==> config.mk <==
export PLATFORM = ihp-sg13g2
export DESIGN_NAME = rotary_param_menu
export DESIGN_NICKNAME = d
export VERILOG_FILES = /design/src/rtl/rotary_param_menu.sv
export SDC_FILE = /design/constraint.sdc
export NUM_CORES = 1
export LEC_CHECK = 0
export ABC_CLOCK_PERIOD_IN_PS = 2080
export BUFFER_PORTS_ARGS = -buffer_cell sg13g2_buf_2
export CAP_MARGIN = 20
export CORE_MARGIN = 25
export CORE_UTILIZATION = 36
export CTS_CLUSTER_SIZE = 8
export DETAILED_ROUTE_END_ITERATION = 7
export SYNTH_ARGS = -nofsm -noshare
export SYNTH_HDL_FRONTEND = slang
export SYNTH_SLANG_ARGS = --single-unit
==> constraint.sdc <==
create_clock -name clk -period 2.08 [get_ports clk]
set_clock_uncertainty 0.05 [all_clocks]
set_input_delay 0.104 -clock clk [delete_from_list [all_inputs] [get_ports clk]]
set_output_delay 0.104 -clock clk [all_outputs]
set_load 0.01 [all_outputs]
==> src/rtl/rotary_param_menu.sv <==
// rotary_param_menu
//   Converts debounced rotary-encoder pulses into a bank of user-adjustable
//   parameter registers. In BROWSE mode, rotation selects a field.
//   In EDIT mode, rotation steps the selected field's value, with
//   acceleration and an idle timeout back to BROWSE. All outputs are
//   registered.
//
// Ports
//   clk        system clock, rising edge
//   rst        asynchronous reset, active high
//   left       one-cycle pulse, one counter-clockwise detent
//   right      one-cycle pulse, one clockwise detent
//   down       one-cycle pulse, button pressed
//   lock       level; while high, events are dropped and timers hold
//   field_sel  index of the currently selected field
//   edit_mode  1 = EDIT, 0 = BROWSE
//   values     field i at bits [i*WIDTH +: WIDTH]
//   changed    one-cycle strobe when values or field_sel change
module rotary_param_menu #(
    parameter int unsigned NUM_FIELDS   = 4,
    parameter int unsigned WIDTH        = 8,
    parameter int unsigned INIT_VALUE   = 0,
    parameter int unsigned ACCEL_WINDOW = 2500000,
    parameter int unsigned ACCEL_STEP   = 8,        // must be below 2**WIDTH
    parameter int unsigned TIMEOUT      = 250000000
) (
    input  logic                          clk,
    input  logic                          rst,
    input  logic                          left,
    input  logic                          right,
    input  logic                          down,
    input  logic                          lock,
    output logic [$clog2(NUM_FIELDS)-1:0] field_sel,
    output logic                          edit_mode,
    output logic [NUM_FIELDS*WIDTH-1:0]   values,
    output logic                          changed
);

    localparam int unsigned SW = $clog2(NUM_FIELDS);
    localparam int unsigned AW = $clog2(ACCEL_WINDOW + 1);
    localparam int unsigned TW = $clog2(TIMEOUT + 1);

    localparam logic [SW-1:0]    SelLast  = SW'(NUM_FIELDS - 1);
    localparam logic [AW-1:0]    AccelMax = AW'(ACCEL_WINDOW);
    localparam logic [TW-1:0]    TmoLast  = TW'(TIMEOUT - 1);
    localparam logic [WIDTH:0]   StepFast = (WIDTH + 1)'(ACCEL_STEP);
    localparam logic [WIDTH:0]   StepSlow = (WIDTH + 1)'(1);
    localparam logic [WIDTH-1:0] InitVal  = WIDTH'(INIT_VALUE);

    typedef enum logic {StBrowse, StEdit} mode_e;
    typedef enum logic [1:0] {DirNone, DirUp, DirDown} dir_e;

    mode_e            mode_q;
    dir_e             last_dir_q;
    logic [SW-1:0]    sel_q;
    logic [WIDTH-1:0] field_q [NUM_FIELDS];
    logic [AW-1:0]    accel_q;
    logic [TW-1:0]    tmo_q;
    logic             changed_q;

    logic             ev_down;
    logic             ev_rot;
    dir_e             ev_dir;
    logic [WIDTH:0]   cur_val;
    logic [WIDTH:0]   step;
    logic [WIDTH:0]   sum;
    logic [WIDTH:0]   diff;
    logic [WIDTH-1:0] new_val;

    // Event qualification and the saturating edit arithmetic.
    always_comb begin
        ev_down = ~lock & down;
        // Press wins over rotation; opposing rotations cancel.
        ev_rot  = ~lock & ~down & (left ^ right);
        ev_dir  = right ? DirUp : DirDown;
        cur_val = {1'b0, field_q[sel_q]};
        step    = ((last_dir_q == ev_dir) && (accel_q < AccelMax)) ? StepFast : StepSlow;
        sum     = cur_val + step;
        diff    = cur_val - step;
        // Top bit of the WIDTH+1 result is the carry out / borrow.
        if (right) begin
            new_val = sum[WIDTH] ? {WIDTH{1'b1}} : sum[WIDTH-1:0];
        end else begin
            new_val = diff[WIDTH] ? '0 : diff[WIDTH-1:0];
        end
    end

    always_ff @(posedge clk or posedge rst) begin
        if (rst) begin
            mode_q     <= StBrowse;
            last_dir_q <= DirNone;
            sel_q      <= '0;
            accel_q    <= '0;
            tmo_q      <= '0;
            changed_q  <= 1'b0;
            for (int i = 0; i < NUM_FIELDS; i++) begin
                field_q[i] <= InitVal;
            end
        end else begin
            changed_q <= 1'b0;
            if (!lock) begin
                // Cycles since the last edit step; saturates so it never wraps.
                if (accel_q != AccelMax) begin
                    accel_q <= accel_q + AW'(1);
                end
                unique case (mode_q)
                    StBrowse: begin
                        if (ev_down) begin
                            mode_q     <= StEdit;
                            tmo_q      <= '0;
                            accel_q    <= '0;
                            last_dir_q <= DirNone;
                        end else if (ev_rot) begin
                            changed_q <= 1'b1;
                            if (right) begin
                                sel_q <= (sel_q == SelLast) ? '0 : sel_q + SW'(1);
                            end else begin
                                sel_q <= (sel_q == '0) ? SelLast : sel_q - SW'(1);
                            end
                        end
                    end
                    StEdit: begin
                        if (ev_down) begin
                            mode_q <= StBrowse;
                            tmo_q  <= '0;
                        end else if (ev_rot) begin
                            field_q[sel_q] <= new_val;
                            changed_q      <= (new_val != field_q[sel_q]);
                            accel_q        <= '0;
                            last_dir_q     <= ev_dir;
                            tmo_q          <= '0;
                        end else if (tmo_q == TmoLast) begin
                            mode_q <= StBrowse;
                            tmo_q  <= '0;
                        end else begin
                            tmo_q <= tmo_q + TW'(1);
                        end
                    end
                endcase
            end
        end
    end

    assign field_sel = sel_q;
    assign edit_mode = (mode_q == StEdit);
    assign changed   = changed_q;

    for (genvar i = 0; i < NUM_FIELDS; i++) begin : g_values
        assign values[i*WIDTH +: WIDTH] = field_q[i];
    end

endmodule

* Word-level counts from Yosys, hierarchy flattened
Index checks and enable logic that the tools add are counted.
** Word-level totals
- Bits in read-only memories :: 0
- RAM bits :: 0
- Input bits :: 6
- Logic and storage cells :: 82
- Output and inout port bits :: 36
- Memories :: 0
- Bits in registers :: 88
- Bits in latches :: 0
** Operators by class
- $add $sub $neg :: 6
- Divide/modulo/power cells :: 0
- Bitwise operators :: 9
- Reduce and logical (&&, ||, !) cells :: 7
- $lt $le $gt $ge :: 3
- Eq/ne operators :: 8
- Mux-type cells :: 39
- $mul :: 0
- Shifts and indexed selects :: 0
** Operators by type and width (number)
- 2-to-1 mux 28 bit :: 4
- 2-to-1 mux 22 bit :: 4
- one-hot mux 28 bit (2 select lines) :: 1
- 2-to-1 mux 8 bit :: 6
- one-hot mux 22 bit (2 select lines) :: 1
- bitwise mux 32 bit :: 1
- adder 28 x 1 -> 28 bit, second input constant :: 1
- == test 28 bit, second input constant :: 1
- adder 22 x 1 -> 22 bit, second input constant :: 1
- < comparator 22 bit, second input constant :: 1
- != test 22 bit, second input constant :: 1
- binary-select mux 8 bit (select 2 bit) :: 1
- demux 8 bit (select 2 bit) :: 1
- 2-to-1 mux 2 bit :: 7
- AND reduction 4 bit :: 3
- adder 8 x 4 -> 9 bit :: 1
- 2-to-1 mux 1 bit :: 9
- subtractor 8 x 4 -> 9 bit :: 1
- != test 8 bit :: 1
- 2-to-1 mux 4 bit :: 1
- != test 2 bit, second input constant :: 2
- inverter 1 bit :: 4
- one-hot mux 1 bit (2 select lines) :: 2
- one-hot mux 2 bit (2 select lines) :: 1
- other kinds (13) :: 16

* Depth between registers and ports, before layout
Gate-level depths: netlist of run 1.
- Depth after elaboration :: 12
- Depth in mapped cells :: 11
- Gate-level depth less buffers :: 8

* Worst setup path after synthesis of run 1
No wires, ideal clock.
- Path type :: reg2reg
- Start point :: register sel_q[1] (netlist: field_sel[1])
- End point :: register field_q, in the netlist values[16]
- Clock period less this slack :: 1.715 ns
- Library setup time :: 0.123 ns
- Data required time :: 1.907 ns
- Buffers on the path :: 2
- Arrival :: 1.542 ns
- Cell stages (with the launch flop) :: 10
- Path slack :: 0.365 ns
- Path through :: dfrbpq_1 > buf_16 > buf_16 > mux4_1 > or2_2 > nor4_2 > nand2_2 > o21ai_1 > a221oi_1 > mux2_1
** Between the ends
- Longest elaborated chain between the ends :: 8
- Elaborated cells between the ends (all ways) :: 15
- Those cells by class :: add/sub (2); order compare (2); mux (9); bitwise (1); reduce/logical (1)
** RTL lines
- start, declared :: RTL line 55 : logic [SW-1:0] sel_q;
- start signal, assigned :: RTL line 116 : sel_q <= (sel_q == SelLast) ? '0 : sel_q + SW'(1);
- start signal, assigned :: RTL line 118 : sel_q <= (sel_q == '0) ? SelLast : sel_q - SW'(1);
- inverter 2 -> 3 bit (not written as such) * :: RTL line 76, 127
- binary-select mux 8 bit (select 2 bit) :: RTL line 76 : cur_val = {1'b0, field_q[sel_q]};
- 2-to-1 mux 8 bit (not written as such) (2 in a row) :: RTL line 76
- subtractor 8 x 4 -> 9 bit / adder 8 x 4 -> 9 bit (equally long branches) :: RTL line 79, 78
- 2-to-1 mux 8 bit, on equally long branches :: RTL line 84, 82
- 2-to-1 mux 8 bit :: RTL line 81 : if (right) begin
- bitwise mux 32 bit * :: RTL line 127 : field_q[sel_q] <= new_val;
- end signal, assigned by index :: RTL line 97 : field_q[i] <= InitVal;
- end signal, assigned by index :: RTL line 127
- end, declared :: RTL line 56 : logic [WIDTH-1:0] field_q [NUM_FIELDS];
Every way passes the cells marked *; elsewhere a longest branch is shown, timed or not. The select of a mux whose other input is x is not followed.
A chain may end at the register's enable or synchronous reset.

* Final worst setup path of run 1
- Start point :: register sel_q[1] (netlist: field_sel[1])
- End point :: register field_q, in the netlist values[6]
The elaborated chain is that of the path after synthesis.

==> reports/metrics.cfg, run 1 <==
[run_status]
status = finished, violations left
violations = fanout limit

[sta]
whs_ps = 22.3
maxSlewHeadroom_pct = 85.5
worst_slack_ps = 138
fmax_mhz = 515
setup_viol = 0
worstMarginPinSlew_ps = 363
hold_viol_final = 0
drv_fanout = 1
fin_crit_sh_pct = 93.4
period_minus_slack_ps = 1940
rsz0062_at_grt = no
drv_slew = 0
tns_ps = 0

[cts]
numCtsBuffers = 17
cts_max_level = 4
clk_latency_ps = 300
clkSinkCount = 88
cts_tree = built
cts_buffer_depth = 2
clkTransAtPathRegs_ps = 30
ctsRootBufferMaster = buf_8

[cells_and_area]
fin_nets = 638
insertedDiodeCount = 0
final_layout_size_suffix_gt1_share_pct = 11.1
final_util_pct = 42.1
area_growth_pct = 12.7
fillers = 1519

[synth]
postSynthCellCount = 562
yosysMostFrequentCell = dfrbpq_1
syn_area_per_cell_sq_um = 16.4
synth_top_area_share_pct = 46.8
synth_flop_cell = dfrbpq_1
syn_nets = 568
synth_cell_types = 35
netlist_top_cells_count = 88 x dfrbpq_1, 69 x o21ai_1, 59 x nand2_1
synth_top_cell_by_area = dfrbpq_1
yosysSeqAreaShare_pct = 46.8
syn_area_sq_um = 9220
yosys-top-cells-area = dfrbpq_1 47%, o21ai_1 6.8%, mux2_1 6.5%
ys_seq_elements = 88
ys_warn_count = 1

[worst_setup_path]
cp_max_fo = 7
end_kind = flip-flop
critPathRequiredTime_ps = 2210
crit_type = reg2reg
cp.arrival_ps = 2070
crit_path_start_kind = flip-flop

[route]
vias_per_cell = 6.70
firstDrtPassIters = 4
wire_per_inst_um = 28.1
wl_metal4_um = 505
ant_nets = 0
wl_metal3_um = 8000
metal2Wirelength_um = 9440
drt_iter0_drc = 232
wirelength_um = 17900
vias = 4275
drc_errors = 0

[placement]
dp_hpwl_um = 13600
io_buffers = 41
place_congestion = 0.492
preCtsSetupSlack_ps = 131

[power]
pwr-share-comb_pct = 24.9
vdd_drop_max_v = 0.00562
power.internal_mw = 4.51
power_mw = 6.02
power_frac_seq_pct = 46.9
sw_frac_of_total_pct = 25.0
power_density_nw_per_um2 = 579
switching_power_mw = 1.51
power.leakage_nw = 946
clockPowerShare_pct = 28.2

[floorplanning]
rows = 41
nWellTaps = 0
core_sq_um = 24700
die_area_sq_um = 44100
die_w_um = 210
io_pins = 42
die_y_um = 210
start_util_pct = 37.3

[min_path]
hp-class = in2reg

[global_route]
antenna_found_initial = 0
grt_pass1_vias = 4249
grt_first_pass_wirelength_um = 28400
grt_start_max_net_pins = 17
grt_overflow_total = 0
track_usage_pct = 5.46

[flow_run]
maxCapViolations = 0

worst max-delay path, cell delays in order (launching register included):
cell and delay, ps:
dfrbpq_1 350, buf_2 210, mux4_1 330, and2_1 140
and2_1 130, o21ai_1 150, mux2_1 190, mux2_1 150
mux2_1 120
power by group through the flow:
| stage | clock network (mW) | registers (mW) | logic [mW] |
|---|---|---|---|
| 3_5_place_dp | 0 | 2.85 | 1.46 |
| 4_1_cts | 1.72 | 2.83 | 1.47 |
| 2_1_floorplan | 0 | 2.82 | 1.09 |
| 3_3_place_gp | 0 | 2.84 | 1.41 |
| 5_1_grt | 1.79 | 2.85 | 1.64 |
| 6_report | 1.70 | 2.82 | 1.50 |
path summary, 6_finish.rpt:
check                      cells after the start                startpoint                       to  slack, ps
setup / recovery                               8  field_sel[1]$_DFFE_PP0P_    values[6]$_DFFE_PP0P_        140
hold / removal                                 3                      lock    edit_mode$_DFFE_PP0N_         20
setup reg to reg                               8  field_sel[1]$_DFFE_PP0P_    values[6]$_DFFE_PP0P_        140
hold reg to reg                                1   accel_q[18]$_DFFE_PP0N_  accel_q[18]$_DFFE_PP0N_        240
max in group asynchronous                      5                       rst   values[29]$_DFFE_PP0P_       1250
min in group asynchronous                      3                       rst  accel_q[19]$_DFFE_PP0N_        280
logic make-up after synthesis:
| kind of cell | after synthesis | synth area share [%] |
|---|---|---|
| AOI/OAI and AO/OA | 126 | 13.2 |
| buffers and inverters | 65 | 5.65 |
| and+or+nand+nor | 222 | 21.4 |
| xor gates and xnor gates | 19 | 2.99 |
| muxes | 42 | 10.0 |
| DFF | 88 | 46.8 |
state kept, by name, indices dropped and copies added (netlist names):
name	count
field_sel	2
changed	1
accel_q	22
tmo_q	28
values	32
last_dir_q	2
edit_mode	1
per-layer routing:
layer | track usage [%] | part of all wire [%]
Metal4 | 0 | 2.8
Metal5 | 0 | 0
Metal2 | 13.4 | 53
Metal3 | 8.88 | 45
cell usage in the layout (no fill, tap or decap):
cell type / n
and4_1: 7
a221oi_1: 5
o21ai_1: 69
nand2_2: 1
nor3_1: 14
nor2b_1: 7
or2_1: 1
dlygate4sd3_1: 1
buf_16: 16
nand2_1: 59
dfrbpq_1: 88
a21o_1: 9
nor4_2: 1
mux2_2: 1
nor2_1: 47
xor2_1: 10
a21oi_1: 35
nor3_2: 1
nand3b_1: 3
nand4_1: 12
a21oi_2: 1
and2_1: 14
nor4_1: 11
xnor2_1: 9
a22oi_1: 7
buf_8: 1
or3_1: 1
or2_2: 1
buf_1: 40
mux2_1: 33
and3_1: 8
inv_1: 35
nand2b_1: 9
buf_4: 2
buf_2: 46
mux4_1: 8
nand3_1: 25
metrics by stage:
step                cell area (sq um)  cells
floorplan                        9220    562
CTS                             10400    635
global route                    10400    638
finish                          10400    638
detailed placement               9560    609
global placement                 9560    609
final cells by class:
type                            count  area [sq um]  share of cell area [%]
Sequential cell                    88          4310                    41.5
Inverter                           27           147                    1.41
Clock buffer                       17           749                    7.21
Timing Repair Buffer               89           753                    7.25
Clock inverter                      8          43.5                   0.419
Multi-Input combinational cell    409          4390                    42.2
timing repair:
action	CTS	global route
endpoints found under the hold margin	2	0
setup endpoints to repair	0	8
hold buffers	1	0
gates resized for setup	0	0
setup buffers	0	3
Power figures use the tool's default switching activity.
==> run 2, diff against run 1 <==
--- a/config.mk
+++ b/config.mk
@@ -9,9 +9,12 @@
 export BUFFER_PORTS_ARGS = -buffer_cell sg13g2_buf_2
 export CAP_MARGIN = 20
 export CORE_MARGIN = 25
-export CORE_UTILIZATION = 36
+export CORE_UTILIZATION = 55
+export CTS_CLUSTER_DIAMETER = 50
 export CTS_CLUSTER_SIZE = 8
 export DETAILED_ROUTE_END_ITERATION = 7
+export MAX_ROUTING_LAYER = Metal4
+export PLACE_DENSITY = 0.76
 export SYNTH_ARGS = -nofsm -noshare
 export SYNTH_HDL_FRONTEND = slang
 export SYNTH_SLANG_ARGS = --single-unit
==> run 2 against run 1 <==
Against the previous run:
- via count up 1.4%
- the run still ends with fanout limit unresolved
- design area down 2.9%
- maximum frequency up 3.4%
- utilization up 21 points
- critical path type unchanged
- routed wire length down 5.4%
- critical endpoint is now values[24]$_DFFE_PP0P_
==> reports/metrics.cfg, run 2 (synthesis results as in run 1) <==
[run_status]
status = finished, violations left  ; unchanged
violations = fanout limit  ; unchanged

[sta]
fin_crit_sh_pct = 90.3  ; was 93.4%
drv_slew = 0  ; unchanged
setup_viol = 0  ; unchanged
worst_slack_ps = 202  ; was 138 ps
worstMarginPinSlew_ps = 343  ; was 363 ps
tns_ps = 0  ; unchanged
drv_fanout = 1  ; unchanged
period_minus_slack_ps = 1880  ; was 1940 ps
rsz0062_at_grt = no  ; unchanged
maxSlewHeadroom_pct = 86.3  ; was 85.5%
fmax_mhz = 533  ; was 515 MHz
hold_viol_final = 0  ; unchanged

[global_route]
grt_start_max_net_pins = 17  ; unchanged
grt_first_pass_wirelength_um = 27400  ; was 28,400 um
grt_overflow_total = 0  ; unchanged
antenna_found_initial = 0  ; unchanged
track_usage_pct = 10.2  ; was 5.46%
grt_pass1_vias = 4355  ; was 4,249

[floorplanning]
core_sq_um = 16000  ; was 24,700 sq um
die_w_um = 179  ; was 210 um
rows = 33  ; was 41
nWellTaps = 0  ; unchanged
die_y_um = 179  ; was 210 um
die_area_sq_um = 32200  ; was 44,100 sq um
start_util_pct = 57.5  ; was 37.3%
io_pins = 42  ; unchanged

[cells_and_area]
fillers = 774  ; was 1,519
multi_input_area_sq_um = 4390  ; unchanged
seqCellArea_sq_um = 4310  ; about the same
mostFrequentLayoutCells = 87 x dfrbpq_1, 69 x o21ai_1, 59 x nand2_1  ; was 88 x dfrbpq_1, 69 x o21ai_1, 59 x nand2_1
area_growth_pct = 9.46  ; was 12.7%
finalNonFillerCells = 641  ; was 638
insertedDiodeCount = 0  ; unchanged
final_util_pct = 62.9  ; was 42.1%
final_common_cell = dfrbpq_1  ; unchanged
fin_nets = 641  ; was 638
largest_reg_flops = 32  ; unchanged
final_layout_size_suffix_gt1_share_pct = 11.1  ; about the same

[cts]
ctsRootBufferMaster = buf_4  ; was buf_8
post-cts-setup-buffers = 0  ; unchanged
clkTransAtPathRegs_ps = 40  ; was 30 ps
clk_latency_ps = 340  ; was 300 ps
cts_tree = built  ; unchanged
cts_max_level = 4  ; unchanged
cts_buffer_depth = 2  ; unchanged
clkSinkCount = 88  ; unchanged
numCtsBuffers = 17  ; unchanged

[worst_setup_path]
cp_max_fo = 8  ; was 7
crit_slowest_cell = a221oi_1  ; was dfrbpq_1
critPathRequiredTime_ps = 2250  ; was 2210 ps
critPathTopFamily = simple AND/OR/NAND/NOR gates  ; was multiplexers
crit_chain = nor3_1 -> and2_1 -> nand3b_1 -> nand3_1 -> buf_2 -> nand2_1 -> o21ai_1 -> a221oi_1 -> mux2_1  ; was buf_2 -> mux4_1 -> and2_1 -> and2_1 -> o21ai_1 -> mux2_1 -> mux2_1 -> mux2_1
crit_type = reg2reg  ; unchanged
cp.arrival_ps = 2050  ; was 2070 ps
cp_slowest_stage_delay_ps = 290  ; was 350 ps
critPathBufInv = 1  ; unchanged
crit_path_start_kind = flip-flop  ; unchanged
end_kind = flip-flop  ; unchanged

[route]
vias = 4334  ; was 4,275
wirelength_um = 17000  ; was 17,900 um
vias_per_cell = 6.76  ; was 6.70
drc_errors = 0  ; unchanged
wire_per_inst_um = 26.5  ; was 28.1 um
drt_iter0_drc = 310  ; was 232
ant_nets = 0  ; unchanged
firstDrtPassIters = 4  ; unchanged

[power]
power.internal_mw = 3.92  ; was 4.51 mW
power_frac_seq_pct = 53.2  ; was 46.9%
clockPowerShare_pct = 19.4  ; was 28.2%
pwr-share-comb_pct = 27.3  ; was 24.9%
power_density_nw_per_um2 = 525  ; was 579 nW/um^2
power.leakage_nw = 431  ; was 946 nW
sw_frac_of_total_pct = 26.0  ; was 25.0%
vdd_drop_max_v = 0.00661  ; was 0.00562 V
switching_power_mw = 1.38  ; was 1.51 mW

[placement]
preCtsSetupSlack_ps = 142  ; was 131 ps
io_buffers = 41  ; unchanged
dp.cells = 612  ; was 609
dp_hpwl_um = 13000  ; was 13,600 um
place_congestion = 0.612  ; was 0.492

[flow_run]
maxCapViolations = 0  ; unchanged

[min_path]
hp-class = in2async  ; was in2reg

run 2: cell types whose count changed in the layout (fill, tap and decap cells not counted):
cell,previous run,this run
dfrbpq_1,88,87
buf_8,1,17
dfrbpq_2,0,1
buf_1,40,41
dlygate4sd3_1,1,4
buf_2,46,45
buf_16,16,0
run 2: path summary, 6_finish.rpt:
kind | startpoint | endpoint | slack (ps) | depth (start not counted)
max | accel_q[15]$_DFFE_PP0N_ | values[24]$_DFFE_PP0P_ | 200 | 9
min | rst | accel_q[14]$_DFFE_PP0N_ | 70 | 2
max reg2reg | accel_q[15]$_DFFE_PP0N_ | values[24]$_DFFE_PP0P_ | 200 | 9
min reg2reg | accel_q[18]$_DFFE_PP0N_ | accel_q[18]$_DFFE_PP0N_ | 260 | 1
max in group asynchronous | rst | values[23]$_DFFE_PP0P_ | 1340 | 5
min in group clk | left | last_dir_q[1]$_DFFE_PP0P_ | 150 | 4
run 2: power by group through the flow:
stage,registers [mW],clock network (mW),logic (mW)
after floorplan,2.82,0,1.09
after global placement,2.84,0,1.39
after detailed placement,2.85,0,1.44
after CTS,2.82,1.05,1.45
after global routing,2.85,1.11,1.60
final,2.82,1.03,1.45
run 2: worst register-to-register path, stage delays in order (launching register included):
cell and delay [ps]:
dfrbpq_1 220, nor3_1 150, and2_1 150, nand3b_1 100, nand3_1 270, buf_2 200, nand2_1 90, o21ai_1 70
a221oi_1 290, mux2_1 160
run 2: repair_timing:
item	in CTS	in global routing
hold buffers	4	0
endpoints found under the setup margin	0	8
endpoints found under the hold margin	4	0
resized for setup	0	1
run 2: per-layer routing:
layer	global-route usage (%)	part of all wire (%)	wire length, um	vias to the layer above
Metal2	18.7	53	8970	2011
Metal4	0.0709	3.4	577	0
Metal1	-	-	-	2205
Metal3	11.5	44	7430	118
Metal5	-	0	0	-
run 2: final cells by class:
cell class              count  area share (%)
flip-flops and latches     88            42.7
clock buffers              17            3.88
multi-input cells         409            43.5
clock inverters             8           0.431
inverters                  27            1.46
repair buffers             92            8.02
run 2: metrics by stage:
| stage | hold slack [ps] | total power [mW] | area, sq um |
|---|---|---|---|
| 2_1_floorplan | 220 | 3.91 | 9220 |
| 3_3_place_gp | 233 | 4.23 | 9590 |
| 3_5_place_dp | 248 | 4.28 | 9590 |
| 4_1_cts | 55.4 | 5.32 | 10100 |
| 5_1_grt | 61.2 | 5.56 | 10100 |
| 6_report | 68.1 | 5.30 | 10100 |
==> run 3, diff against run 2 <==
--- a/config.mk
+++ b/config.mk
@@ -13,6 +13,7 @@
 export CTS_CLUSTER_DIAMETER = 50
 export CTS_CLUSTER_SIZE = 8
 export DETAILED_ROUTE_END_ITERATION = 7
+export HOLD_SLACK_MARGIN = 0.08
 export MAX_ROUTING_LAYER = Metal4
 export PLACE_DENSITY = 0.76
 export SYNTH_ARGS = -nofsm -noshare
==> run 3 against run 2 <==
Against the previous run:
- the run still ends with fanout limit unresolved
- die area unchanged
- critical path depth unchanged
- utilization is 0.20 points higher
- sequential power about the same
- first-iteration DRC count is 12% lower
- worst setup slack improved by 1.3 ps
- non-clock buffer count increased by 2
- design area up 0.32%
- sequential share of layout area fell by 0.14 points
- largest power group unchanged
- maximum frequency about the same
==> reports/metrics.cfg, run 3 (synthesis results as in run 1) <==
[global_route]
grt_overflow_total = 0  ; unchanged
grt_start_max_net_pins = 17  ; unchanged
track_usage_pct = 10.2  ; about the same
grt_pass1_vias = 4368  ; was 4,355
grt_first_pass_wirelength_um = 27400  ; unchanged
antenna_found_initial = 0  ; unchanged

[cts]
cts_buffer_depth = 2  ; unchanged
cts_max_level = 4  ; unchanged
cts_tree = built  ; unchanged
numCtsBuffers = 17  ; unchanged
clk_latency_ps = 330  ; was 340 ps
post-cts-setup-buffers = 0  ; unchanged
clkSinkCount = 88  ; unchanged
clkTransAtPathRegs_ps = 40  ; about the same
ctsRootBufferMaster = buf_4  ; unchanged

[power]
power_frac_seq_pct = 53.3  ; was 53.2%
vdd_drop_max_v = 0.00656  ; was 0.00661 V
pwr-share-comb_pct = 27.4  ; was 27.3%
power.internal_mw = 3.92  ; about the same
switching_power_mw = 1.37  ; was 1.38 mW
power.leakage_nw = 430  ; was 431 nW
clockPowerShare_pct = 19.3  ; was 19.4%
power_density_nw_per_um2 = 523  ; was 525 nW/um^2
sw_frac_of_total_pct = 25.9  ; was 26.0%

[worst_setup_path]
crit_slowest_cell = a221oi_1  ; unchanged
critPathRequiredTime_ps = 2250  ; about the same
critPathBufInv = 1  ; unchanged
critPathTopFamily = simple AND/OR/NAND/NOR gates  ; unchanged
end_kind = flip-flop  ; unchanged
cp_max_fo = 8  ; unchanged
crit_chain = nor3_1 -> and2_1 -> nand3b_1 -> nand3_1 -> buf_2 -> nand2_1 -> o21ai_1 -> a221oi_1 -> mux2_1  ; unchanged
crit_path_start_kind = flip-flop  ; unchanged
crit_type = reg2reg  ; unchanged
cp.arrival_ps = 2040  ; was 2050 ps
cp_slowest_stage_delay_ps = 290  ; about the same

[flow_run]
maxCapViolations = 0  ; unchanged

[cells_and_area]
insertedDiodeCount = 0  ; unchanged
final_common_cell = dfrbpq_1  ; unchanged
final_layout_size_suffix_gt1_share_pct = 11.0  ; was 11.1%
largest_reg_flops = 32  ; unchanged
finalNonFillerCells = 643  ; was 641
fin_nets = 643  ; was 641
final_util_pct = 63.1  ; was 62.9%
area_growth_pct = 9.82  ; was 9.46%
mostFrequentLayoutCells = 87 x dfrbpq_1, 69 x o21ai_1, 59 x nand2_1  ; unchanged

[sta]
worstMarginPinSlew_ps = 345  ; was 343 ps
fin_crit_sh_pct = 90.2  ; was 90.3%
drv_slew = 0  ; unchanged
hold_viol_final = 0  ; unchanged
fmax_mhz = 533  ; about the same
drv_fanout = 1  ; unchanged
setup_viol = 0  ; unchanged
rsz0062_at_grt = no  ; unchanged
period_minus_slack_ps = 1880  ; about the same
maxSlewHeadroom_pct = 86.2  ; was 86.3%
tns_ps = 0  ; unchanged

[run_status]
status = finished, violations left  ; unchanged
violations = fanout limit  ; unchanged

[placement]
dp_hpwl_um = 13000  ; unchanged
dp.cells = 612  ; unchanged
place_congestion = 0.612  ; unchanged
io_buffers = 41  ; unchanged

[route]
wl_metal3_um = 7350  ; was 7430 um
vias_per_cell = 6.70  ; was 6.76
wirelength_um = 16900  ; was 17,000 um
firstDrtPassIters = 4  ; unchanged
ant_nets = 0  ; unchanged
metal2Wirelength_um = 8860  ; was 8970 um
wire_per_inst_um = 26.3  ; was 26.5 um
vias = 4309  ; was 4,334
drt_iter0_drc = 274  ; was 310
wl_metal4_um = 700  ; was 577 um
drc_errors = 0  ; unchanged

[floorplanning]
start_util_pct = 57.5  ; unchanged
nWellTaps = 0  ; unchanged
rows = 33  ; unchanged
die_y_um = 179  ; unchanged
io_pins = 42  ; unchanged
die_area_sq_um = 32200  ; unchanged
die_w_um = 179  ; unchanged
core_sq_um = 16000  ; unchanged

[min_path]
hp-class = in2reg  ; was in2async

[run 3: cell types whose count changed in the layout (fill, tap and decap cells not counted), sizes merged]
cell / change
dlygate4sd3: +2
[run 3: per-stage QoR]
step / hold slack (ps) / power (mW) / setup slack, ps / cell area, sq um
detailed placement: 248 / 4.28 / 142 / 9590
CTS: 137 / 5.32 / 138 / 10100
floorplan: 220 / 3.91 / 197 / 9220
global placement: 233 / 4.23 / 203 / 9590
finish: 166 / 5.30 / 204 / 10100
global route: 183 / 5.57 / 20.4 / 10100
[run 3: worst paths after layout]
path	from	endpoint	slack (ps)	cells past startpoint
setup reg to reg	accel_q[15]$_DFFE_PP0N_	values[24]$_DFFE_PP0P_	200	9
min in group asynchronous	rst	accel_q[14]$_DFFE_PP0N_	450	3
hold / removal	left	changed$_DFF_PP0_	170	4
max in group asynchronous	rst	values[23]$_DFFE_PP0P_	950	6
setup / recovery	accel_q[15]$_DFFE_PP0N_	values[24]$_DFFE_PP0P_	200	9
hold reg to reg	accel_q[18]$_DFFE_PP0N_	accel_q[18]$_DFFE_PP0N_	260	1
[run 3: what timing repair did]
item,in CTS,in global routing
setup endpoints to repair,0,8
resized for setup,0,1
hold buffers,6,0
hold endpoints to repair,8,0
[run 3: layer usage]
| metal | GRT usage [%] | up-vias | share of wire, % |
|---|---|---|---|
| Metal5 | - | - | 0 |
| Metal4 | 0.0709 | 0 | 4.1 |
| Metal3 | 11.5 | 117 | 43 |
| Metal2 | 18.6 | 1983 | 52 |
| Metal1 | - | 2209 | - |
[run 3: layout make-up]
class | count | area [sq um]
fill | 772 | 5920
multi-input combinational | 409 | 4390
sequential | 88 | 4310
timing repair buffer | 94 | 842
clock buffer | 17 | 392
inverter | 27 | 147
clock inverter | 8 | 43.5
[run 3: tightest hold or removal path, stage by stage]
cell,delay [ps]
buf_2,70
xor2_1,110
nand2_1,140
a21oi_1,80
[run 3: power by group through the flow]
stage                     clock, mW  sequential (mW)  combinational (mW)
after floorplan                   0             2.82                1.09
after detailed placement          0             2.85                1.44
after global routing           1.11             2.85                1.60
after CTS                      1.05             2.82                1.45
final                          1.02             2.82                1.45
after global placement            0             2.84                1.39
